[src/rtl/shared_event_fifo.sv]
// Shared event FIFO between the event router and the comms controller.
// It stores each event with an odd-parity bit and reports occupancy, a high-water mark and a sticky overflow flag.
module shared_event_fifo #(
    parameter int WIDTH      = 64,
    parameter int FIFO_DEPTH = 16,
    parameter int FIFO_BITS  = 4
) (
    input  logic                 clk,
    input  logic                 reset,
    input  logic [WIDTH-2:0]     channel_event_in,
    input  logic                 load_event,
    input  logic                 read_fifo_n,
    input  logic                 clear_flags,
    output logic [WIDTH-1:0]     data_out,
    output logic                 fifo_ack,
    output logic                 fifo_empty,
    output logic                 fifo_full,
    output logic                 fifo_half,
    output logic [FIFO_BITS:0]   fifo_counter,
    output logic [FIFO_BITS:0]   high_water,
    output logic                 overflow
);

    localparam logic [FIFO_BITS:0]   CNT_DEPTH = (FIFO_BITS+1)'(FIFO_DEPTH);
    localparam logic [FIFO_BITS:0]   CNT_HALF  = (FIFO_BITS+1)'(FIFO_DEPTH / 2);
    localparam logic [FIFO_BITS:0]   CNT_ONE   = (FIFO_BITS+1)'(1);
    localparam logic [FIFO_BITS-1:0] PTR_ONE   = FIFO_BITS'(1);

    logic [WIDTH-1:0]     mem [FIFO_DEPTH];
    logic [FIFO_BITS-1:0] wr_ptr;
    logic [FIFO_BITS-1:0] rd_ptr;
    logic                 pop_accept;
    logic                 wr_accept;
    logic                 wr_drop;
    logic [FIFO_BITS:0]   cnt_next;
    logic [WIDTH-1:0]     wr_word;

    // A full FIFO still accepts a write when a pop frees a slot in the same cycle.
    always_comb begin
        pop_accept = ~read_fifo_n & ~fifo_empty;
        wr_accept  = load_event & (~fifo_full | pop_accept);
        wr_drop    = load_event & fifo_full & ~pop_accept;
        wr_word    = {~^channel_event_in, channel_event_in};
        cnt_next   = fifo_counter;
        if (wr_accept && !pop_accept)
            cnt_next = fifo_counter + CNT_ONE;
        else if (pop_accept && !wr_accept)
            cnt_next = fifo_counter - CNT_ONE;
    end

    always_ff @(posedge clk) begin
        if (wr_accept)
            mem[wr_ptr] <= wr_word;
    end

    always_ff @(posedge clk) begin
        if (reset) begin
            wr_ptr       <= '0;
            rd_ptr       <= '0;
            fifo_counter <= '0;
            high_water   <= '0;
            overflow     <= 1'b0;
            data_out     <= '0;
            fifo_ack     <= 1'b0;
            fifo_empty   <= 1'b1;
            fifo_full    <= 1'b0;
            fifo_half    <= 1'b0;
        end else begin
            fifo_ack <= pop_accept;
            if (pop_accept) begin
                data_out <= mem[rd_ptr];
                rd_ptr   <= rd_ptr + PTR_ONE;
            end
            if (wr_accept)
                wr_ptr <= wr_ptr + PTR_ONE;

            fifo_counter <= cnt_next;
            fifo_empty   <= (cnt_next == '0);
            fifo_full    <= (cnt_next == CNT_DEPTH);
            fifo_half    <= (cnt_next >= CNT_HALF);

            if (clear_flags || cnt_next > high_water)
                high_water <= cnt_next;

            // A drop in the same cycle as a clear leaves overflow set.
            if (wr_drop)
                overflow <= 1'b1;
            else if (clear_flags)
                overflow <= 1'b0;
        end
    end

endmodule

[config.mk]
export PLATFORM = ihp-sg13g2
export DESIGN_NAME = shared_event_fifo
export DESIGN_NICKNAME = d
export VERILOG_FILES = /design/src/rtl/shared_event_fifo.sv
export SDC_FILE = /design/constraint.sdc
export NUM_CORES = 1
export LEC_CHECK = 0
export ABC_AREA = 1
export BUFFER_PORTS_ARGS = -buffer_cell sg13g2_buf_2
export CORE_ASPECT_RATIO = 2
export CORE_UTILIZATION = 55
export CTS_BUF_LIST = sg13g2_buf_16
export DETAILED_ROUTE_END_ITERATION = 8
export PLACE_DENSITY = 0.84
export RECOVER_POWER = 25
export SYNTH_ARGS = -nofsm -noshare
export SYNTH_HDL_FRONTEND = slang
export SYNTH_SLANG_ARGS = --single-unit
[constraint.sdc]
create_clock -name clk -period 1.7 [get_ports clk]
set_clock_uncertainty 0.15 [all_clocks]
set_input_delay 0.34 -clock clk [delete_from_list [all_inputs] [get_ports clk]]
set_output_delay 0.34 -clock clk [all_outputs]
set_load 0.05 [all_outputs]
==> results of run 1 <==
## cells in the final DEF, fill, tap and decap left out, drive strengths merged
cell type,instances
and2,7
xnor2,56
o21ai,810
nor2b,8
tiehi,1111
nand2b,216
xor2,9
buf,1394
a221oi,48
nor2,536
a22oi,68
dfrbpq,1111
nand4,2
inv,221
or2,1
nor3,8
nand3,438
dlygate4sd3,44
nand3b,1
a21oi,809
nand2,812
## cell type report
cell class / instances / area share
clock buffers: 199 / 0.0729
clock inverters: 1 / 0.0000440
inverters: 220 / 0.0100
multi-input cells: 3829 / 0.270
flip-flops and latches: 1111 / 0.440
tie cells: 1111 / 0.0652
repair buffers: 1239 / 0.142
## state kept, by name, indices dropped and copies added, names as in the netlist
name / flops
data_out: 64
fifo_ack: 1
fifo_counter: 5
fifo_empty: 1
fifo_full: 1
fifo_half: 1
high_water: 5
mem: 1024
overflow: 1
rd_ptr: 4
wr_ptr: 4
## Yosys cell counts (all sizes together)
cell type,count
o21ai,810
buf,585
nand3b,1
nand3,438
a22oi,68
dfrbpq,1111
nand4,2
nand2b,216
nor2b,8
tiehi,1
a21oi,809
nor3,8
or2,1
and2,7
xnor2,56
nor2,536
inv,220
xor2,9
nand2,812
a221oi,48
## logic make-up (layout without fill, tap and decap cells)
group	after synthesis	count (layout)
simple gates	2029	2029
xor+xnor	65	65
other cells	1	1111
flops	1111	1111
buf+inv	805	1659
compound gates	1735	1735
## repair_timing
item / in CTS / in global routing
setup endpoints to repair: 59 / 287
setup buffers: 12 / 42
pin swaps: 19 / 38
resized for setup: 41 / 234
hold buffers: 38 / 6
hold endpoints to repair: 68 / 8
## worst max-delay path by stage
stage	start	end	cells after the start
2_1_floorplan	fifo_empty$_SDFF_PP1_	high_water[0]$_SDFFE_PP0P_	12
3_3_place_gp	channel_event_in[12]	mem[2][63]$_DFFE_PP_	11
3_5_place_dp	channel_event_in[12]	mem[10][63]$_DFFE_PP_	11
4_1_cts	channel_event_in[13]	mem[15][63]$_DFFE_PP_	11
5_1_grt	fifo_empty$_SDFF_PP1_	mem[2][7]$_DFFE_PP_	14
6_report	channel_event_in[13]	mem[14][63]$_DFFE_PP_	11
## metal layers
metal   track usage  wire, um
Metal2        0.391    128000
Metal5            0       524
Metal4       0.0227     39600
Metal3        0.168     85100
## power groups by stage
| stage | registers, uW | clock network, uW | logic (uW) |
|---|---|---|---|
| after floorplan | 39400 | 0 | 4060 |
| after global placement | 39200 | 0 | 6330 |
| after detailed placement | 39300 | 0 | 6570 |
| after CTS | 39100 | 25200 | 7230 |
| after global routing | 39300 | 26300 | 8450 |
| final | 39200 | 25500 | 7840 |
## worst max-delay path, delay by kind of cell
kind | cells | cell delay, ns
AO/OA/AOI/OAI | 1 | 0.06
XOR/XNOR | 6 | 1.12
buffers and inverters | 4 | 0.46
## metrics by stage
step,hold WS [ns],utilization,instance area [sq um],TNS (ns),instances
finish,0.0779,0.702,124000,-3.68,7710
floorplan,0.114,-,106000,0,6856
CTS,0.000289,0.689,121000,-0.209,7662
global route,0.00481,0.702,124000,-18.58,7710
global placement,0.123,0.632,111000,-40.91,7410
detailed placement,0.127,0.632,111000,-93.86,7413
==> flow_summary_export.csv, run 1 <==
group,metric,value,unit
status,outcome,"finished, violations left",
status,failed_checks,"max-fanout violations, negative setup slack",
timing,fin_crit,1.85,ns
finish,regArea,0.0544,sq mm
power_and_ir_drop,clkPwrFrac,0.351,
timing,final_max_slew_viol_count,0,
place,hpwl,165000,um
setup_path,crit_type,"in -> reg",
hold_path,hold_end,"mem[9][60]$_DFFE_PP_",
power_and_ir_drop,p_seq_frac,0.541,
yosys,ys_types,32,
setup_path,reg2reg_slack,-0.08,ns
timing,hold_violations,0,
clocking,tritoncts,"done",
route,wire_per_inst,32.9,um
die,dieArea,0.210,sq mm
setup_path,arrival,1.99,ns
timing,rsz0062_at_grt,"yes",
setup_path,critical_path_required,1.83,ns
setup_path,slowest_stage,"xnor2_1",
route,vias,51700,
finish,synthToLayoutAreaGrowth,26.8,%
die,rows,157,
yosys,yosysWarnings,1,
power_and_ir_drop,internal_power,58200,uW
yosys,muxShareOfSynthArea,0,
clocking,cts_made_buffers,188,
power_and_ir_drop,switching_power,14300,uW
timing,slew_headroom,0.862,
clocking,cts.htree.levels,5,
timing,finalCritPeriodShare,1.09,
route,vias_per_cell,6.71,
hold_path,min_path_type,"in -> reg",
setup_path,slowest_delay,0.26,ns
finish,fill_cells,6950,
clocking,cts_buffer_depth,4,
place,portBuffers,146,
global_route,grt_antenna_before_repair,0,
route,drt-total-wl,254000,um
place,place_congestion,0.495,
clocking,clock_sinks,1111,
timing,fmax,540,MHz
route,antenna_left,0,
power_and_ir_drop,switching_share,0.197,
die,taps,0,
yosys,synth_xor_area_frac,0.00967,
setup_path,r2r_start,"fifo_empty$_SDFF_PP1_",
yosys,synth_comb_area_leader,"compound AO/OA/AOI/OAI gates",
place,place_ws,-0.660,ns
timing,setup_viol,81,
setup_path,crit_path_frequent_cell,"xnor2_1",
global_route,grt_max_degree,17,
die,top_level_ports,147,
power_and_ir_drop,powerDensity,586,mW/mm^2
yosys,synth-compound-area-share,0.165,
finish,final_net_count,7768,
setup_path,path_cells,"buf_16, xnor2_1, xnor2_1, xnor2_1, buf_2, xnor2_1, xnor2_1, xnor2_1, buf_2, buf_8, a21oi_2",
yosys,synthCells,5746,
power_and_ir_drop,power_frac_comb,0.108,
global_route,grt_pass1_vias,46200,
setup_path,rr_worst_depth,14,
finish,drive_above_1_share,0.129,
power_and_ir_drop,p_leak,4.46,uW
clocking,clock_latency,0.42,ns
run,max_cap_viol_count,0,
global_route,grt_usage,0.139,
yosys,seq_area_frac_synth,0.558,
power_and_ir_drop,p_total,72500,uW
setup_path,endpoint_kind,"flop",
die,start_util,0.553,
global_route,grt_pass1_wl,345000,um
yosys,yosys.area_share.simple,0.165,
route,drc,0,
finish,multiInputGateArea,0.0334,sq mm
die,die_h,631,um
global_route,grt_overflow,0,
route,dr.first_iter.drc_count,5184,
yosys,synth_top_area_frac,0.558,
yosys,yosysTopAreaCell,"dfrbpq_1",
clocking,cts_root_buffer,"buf_16",
yosys,syn_area,0.0976,sq mm
hold_path,min_from,"channel_event_in[60]",
yosys,synth-seq-cells,1111,
setup_path,critPathLaunchType,"input pin",
die,placeableCoreArea,0.176,sq mm
clocking,path_clk_slew,0.03,ns
finish,diodes,0,
setup_path,crit_fanout,8,
route,drtPass1Iterations,5,
timing,setup_ws,-0.152,ns
yosys,synth_area_leaders,"dfrbpq_1, o21ai_1, a21oi_1",
die,fp.dieW,333,um
timing,drv_fanout,1,
setup_path,r2r-end,"mem[2][12]$_DFFE_PP_",
timing,worst_pin_slew,0.345,ns
hold_path,holdPathStages,4,
power_and_ir_drop,peakVddDrop,0.0265,V
yosys,synth_area_per_cell,17.0,sq um
Power figures use the tool's default switching activity.
==> run 2, diff against run 1 <==
- CTS_BUF_LIST: sg13g2_buf_16 -> sg13g2_buf_8
==> flow_summary_export.csv, run 2 (synthesized netlist as in run 1, its figures left out) <==
group,metric,value,unit
status,outcome,"finished, violations left",
status,failed_checks,"max-fanout violations, negative setup slack",
clocking,clock_latency,0.46,ns
die,placeableCoreArea,0.176,sq mm
die,top_level_ports,147,
timing,fin_crit,1.76,ns
setup_path,rr_worst_depth,12,
die,die_h,631,um
run,max_cap_viol_count,0,
global_route,grt_overflow,0,
timing,fin_setup_tns,-0.805,ns
finish,diodes,0,
timing,finalCritPeriodShare,1.03,
setup_path,crit_fanout,8,
setup_path,crit_type,"in -> reg",
timing,slew_headroom,0.875,
setup_path,critical_path_required,1.88,ns
route,antenna_left,0,
finish,fin_cells,7702,
route,drc,0,
global_route,grt_max_degree,17,
setup_path,endpoint,"mem[10][63]$_DFFE_PP_",
setup_path,reg2reg_slack,-0.03,ns
power_and_ir_drop,p_leak,4.51,uW
clocking,clock_sinks,1111,
place,hpwl,165000,um
die,taps,0,
die,dieArea,0.210,sq mm
finish,synthToLayoutAreaGrowth,21.0,%
global_route,grt_antenna_before_repair,0,
timing,setup_viol,25,
finish,fill_cells,8055,
global_route,grt_pass1_wl,326000,um
finish,largest_reg_flops,1024,
timing,final_max_slew_viol_count,0,
die,start_util,0.553,
setup_path,critPathLaunchType,"input pin",
finish,final_common_cell,"tiehi",
route,drt-total-wl,217000,um
finish,final_net_count,7760,
timing,fmax,570,MHz
setup_path,endpoint_kind,"flop",
timing,worst_pin_slew,0.313,ns
setup_path,r2r-end,"mem[10][53]$_DFFE_PP_",
die,fp.dieW,333,um
global_route,grt_usage,0.131,
power_and_ir_drop,peakVddDrop,0.0181,V
finish,final_cell_mix,"tiehi, dfrbpq_1, o21ai_1, a21oi_1, nand2_1",
timing,drv_fanout,1,
route,drtPass1Iterations,5,
route,vias,47700,
setup_path,crit_path_start,"channel_event_in[36]",
place,place_congestion,0.495,
place,dp_cells,7413,
power_and_ir_drop,powerDensity,523,mW/mm^2
clocking,cts_buffer_depth,4,
clocking,path_clk_slew,0.03,ns
route,vias_per_cell,6.20,
clocking,tritoncts,"done",
route,wire_per_inst,28.2,um
finish,reg_top3,"mem: 1024 flops, data_out: 64 flops",
route,dr.first_iter.drc_count,4120,
place,portBuffers,146,
hold_path,min_path_type,"in -> reg",
global_route,grt_pass1_vias,44800,
timing,rsz0062_at_grt,"yes",
setup_path,r2r_start,"fifo_empty$_SDFF_PP1_",
finish,drive_above_1_share,0.121,
clocking,cts_root_buffer,"buf_8",
clocking,cts.htree.levels,5,
timing,setup_ws,-0.0555,ns
die,rows,157,
setup_path,arrival,1.93,ns
timing,hold_violations,0,
finish,regMostFlops,"mem",
clocking,cts_made_buffers,188,
## run 2: per-layer routing
metal	up-vias	wire length, um	global-route usage
Metal5	-	223	0.000276
Metal4	36	21800	0.0148
Metal3	2651	76000	0.162
Metal2	22100	119000	0.369
Metal1	22900	-	-
## run 2: critical path: stages
cell	delay [ns]
dlygate4sd3_1	0.36
buf_2	0.09
xnor2_1	0.09
xnor2_1	0.11
xnor2_1	0.11
xnor2_1	0.17
buf_2	0.13
xnor2_1	0.11
xnor2_1	0.12
buf_2	0.14
buf_8	0.10
a21oi_1	0.06
## run 2: timing repair
item                       CTS  global route
hold endpoints to repair   100             2
hold buffers                52             2
setup endpoints to repair   66           470
setup buffers               12            26
pin swaps                   18            47
gates resized for setup     23           139
## run 2: worst min-delay path by stage
stage	cells past startpoint	from	end
after detailed placement	2	mem[4][58]$_DFFE_PP_	mem[4][58]$_DFFE_PP_
after CTS	4	channel_event_in[14]	mem[13][14]$_DFFE_PP_
after global routing	4	channel_event_in[3]	mem[13][3]$_DFFE_PP_
after floorplan	2	mem[4][24]$_DFFE_PP_	mem[4][24]$_DFFE_PP_
after global placement	2	mem[1][20]$_DFFE_PP_	mem[1][20]$_DFFE_PP_
final	4	channel_event_in[32]	mem[9][32]$_DFFE_PP_
## run 2: stage by stage
stage	setup slack (ns)	hold WS (ns)	util	area, sq um	power (uW)
floorplan	0.0816	0.114	-	106000	43400
global placement	-0.612	0.123	0.632	111000	45500
detailed placement	-0.660	0.127	0.632	111000	45900
CTS	-0.00551	0.000882	0.665	117000	61300
global route	-0.131	-0.00648	0.669	118000	63400
finish	-0.0555	0.0846	0.669	118000	61700
## run 2: power by group
part | switching, uW | internal [uW] | total, uW
Combinational | 4410 | 2910 | 7320
Sequential | 843 | 38100 | 39000
Clock | 6790 | 8630 | 15400
Total | 12000 | 49700 | 61700
## run 2: cell type report
type | instances | area, sq um | share of cell area
tie cells | 1111 | 8060 | 0.0683
repair buffers | 1231 | 16300 | 0.138
clock buffers | 199 | 4690 | 0.0398
multi-input cells | 3829 | 33300 | 0.282
clock inverters | 1 | 5.44 | 0.0000461
flip-flops and latches | 1111 | 54400 | 0.461
inverters | 220 | 1240 | 0.0105
==> run 3, diff against run 2 <==
--- a/config.mk
+++ b/config.mk
@@ -9,4 +9,5 @@
 export BUFFER_PORTS_ARGS = -buffer_cell sg13g2_buf_2
 export CORE_ASPECT_RATIO = 2
+export CORE_MARGIN = 20
 export CORE_UTILIZATION = 55
 export CTS_BUF_LIST = sg13g2_buf_8
@@ -14,4 +15,5 @@
 export PLACE_DENSITY = 0.84
 export RECOVER_POWER = 25
+export SLEW_MARGIN = 15
 export SYNTH_ARGS = -nofsm -noshare
 export SYNTH_HDL_FRONTEND = slang
==> constraint.sdc (replaced) <==
create_clock -name clk -period 1.7 [get_ports clk]
set_clock_uncertainty 0.15 [all_clocks]
set_input_delay 0.085 -clock clk [delete_from_list [all_inputs] [get_ports clk]]
set_output_delay 0.085 -clock clk [all_outputs]
set_load 0.05 [all_outputs]
==> flow_summary_export.csv, run 3 (synthesized netlist as in run 1, its figures left out) <==
group,metric,value,unit
timing,final_max_slew_viol_count,0,
route,antenna_left,0,
place,place_area,0.109,sq mm
finish,regMostFlops,"mem",
setup_path,critical_path_required,1.88,ns
finish,largest_reg_flops,1024,
die,top_level_ports,147,
route,drtPass1Iterations,5,
route,route.metal3.wl,77600,um
place,hpwl,163000,um
global_route,grt_overflow,0,
finish,synthToLayoutAreaGrowth,18.8,%
clocking,clock_latency,0.46,ns
route,drc,0,
route,wire_per_inst,28.4,um
hold_path,min_path_type,"in -> reg",
timing,fmax,576,MHz
setup_path,arrival,1.91,ns
finish,final_cell_mix,"tiehi, dfrbpq_1, o21ai_1, a21oi_1, nand2_1",
finish,final_net_count,7716,
finish,multiInputGateArea,0.0332,sq mm
place,place_congestion,0.484,
clocking,cts_buffer_depth,4,
timing,slew_headroom,0.878,
die,start_util,0.556,
route,drt-total-wl,217000,um
die,fp.dieW,338,um
die,taps,0,
route,vias_per_cell,6.21,
clocking,cts.htree.levels,5,
setup_path,reg2reg_slack,0.02,ns
die,placeableCoreArea,0.175,sq mm
clocking,cts_root_buffer,"buf_8",
timing,fin_crit,1.74,ns
global_route,grt_pass1_vias,44000,
run,max_cap_viol_count,0,
place,dp_cells,7336,
finish,regArea,0.0544,sq mm
hold_path,min_from,"channel_event_in[0]",
route,vias,47500,
finish,diodes,0,
finish,reg_top3,"mem: 1024 flops, data_out: 64 flops",
die,dieArea,0.215,sq mm
setup_path,r2r-end,"mem[4][57]$_DFFE_PP_",
timing,setup_ws,-0.0367,ns
status,failed_checks,"max-fanout violations, negative setup slack",
clocking,path_clk_slew,0.03,ns
finish,fin_cells,7658,
setup_path,crit_path_start,"channel_event_in[55]",
setup_path,rr_worst_depth,12,
finish,final_common_cell,"tiehi",
setup_path,crit_type,"in -> reg",
die,die_h,636,um
finish,stdcell_area,0.116,sq mm
setup_path,crit_fanout,8,
timing,rsz0062_at_grt,"yes",
route,dr.first_iter.drc_count,3536,
timing,setup_viol,15,
setup_path,critPathLaunchType,"input pin",
hold_path,hold_end,"mem[13][0]$_DFFE_PP_",
power_and_ir_drop,p_leak,4.54,uW
setup_path,endpoint_kind,"flop",
hold_path,holdPathStages,4,
global_route,grt_pass1_wl,322000,um
place,portBuffers,146,
global_route,grt_antenna_before_repair,0,
finish,drive_above_1_share,0.107,
route,drt-metal2-wl,118000,um
route,dr_wl_metal4,21400,um
power_and_ir_drop,powerDensity,528,mW/mm^2
global_route,grt_max_degree,17,
clocking,tritoncts,"done",
setup_path,r2r_start,"fifo_empty$_SDFF_PP1_",
clocking,cts_made_buffers,188,
timing,hold_slack,0.0724,ns
die,rows,156,
power_and_ir_drop,peakVddDrop,0.0132,V
timing,finalCritPeriodShare,1.02,
timing,hold_violations,0,
timing,drv_fanout,1,
finish,fill_cells,8146,
global_route,grt_usage,0.127,
clocking,clock_sinks,1111,
status,outcome,"finished, violations left",
power_and_ir_drop,p_total,61200,uW
timing,worst_pin_slew,0.307,ns
[run 3: cell types whose count changed in the layout (fill, tap and decap cells not counted), moves of 2 or more]
cell / change
buf_8: -68
dlygate4sd3_1: +28
buf_1: +26
buf_4: -26
buf_16: -20
buf_2: +16
a21oi_1: +9
a21oi_2: -9
nand2_1: +3
nand2_2: -3
nor2b_1: +2
nor2b_2: -2
[run 3: area by class of cell]
| type | count | share of cell area |
|---|---|---|
| Timing Repair Buffer | 1187 | 0.123 |
| Tie cell | 1111 | 0.0696 |
| Multi-Input combinational cell | 3829 | 0.287 |
| Inverter | 220 | 0.0107 |
| Sequential cell | 1111 | 0.470 |
| Clock inverter | 1 | 0.0000470 |
| Clock buffer | 199 | 0.0405 |
[run 3: what timing repair did]
item | CTS | global route
gates cloned | 0 | 0
setup endpoints to repair | 30 | 624
hold endpoints to repair | 635 | 5
hold buffers | 78 | 4
gates resized for setup | 12 | 154
pin swaps | 4 | 31
setup buffers | 4 | 39
[run 3: metrics by stage]
| step | util | TNS [ns] | setup WS (ns) |
|---|---|---|---|
| CTS | 0.653 | -0.0381 | -0.0250 |
| detailed placement | 0.619 | -5.80 | -0.324 |
| finish | 0.660 | -0.327 | -0.0367 |
| global route | 0.660 | -2.56 | -0.0651 |
| global placement | 0.619 | -4.93 | -0.321 |
| floorplan | - | 0 | 0.0816 |
[run 3: power breakdown]
group          total (uW)  internal (uW)  switching (uW)
Clock               15400           8630            6800
Sequential          39000          38100             866
Combinational        6760           2520            4240
Total               61200          49300           11900
[run 3: layer usage]
metal	global-route usage	vias up	share of wire
Metal4	0.0126	37	0.099
Metal2	0.349	22000	0.54
Metal5	0	-	0.00095
Metal1	-	22900	-
Metal3	0.163	2607	0.36
[run 3: worst max path at each step]
stage | to | cells after the start
6_report | mem[6][63]$_DFFE_PP_ | 10
5_1_grt | mem[4][57]$_DFFE_PP_ | 12
4_1_cts | data_out[49]$_SDFFE_PP0P_ | 13
3_5_place_dp | mem[6][63]$_DFFE_PP_ | 11
3_3_place_gp | mem[14][63]$_DFFE_PP_ | 11
2_1_floorplan | high_water[0]$_SDFFE_PP0P_ | 12
[run 3: critical path: stages]
cell and delay (ns):
dlygate4sd3_1 0.37, buf_2 0.09, xnor2_1 0.19, xnor2_1 0.16, xnor2_1 0.18, xnor2_1 0.27
xnor2_1 0.16, xnor2_1 0.16, buf_4 0.17, a21oi_2 0.07
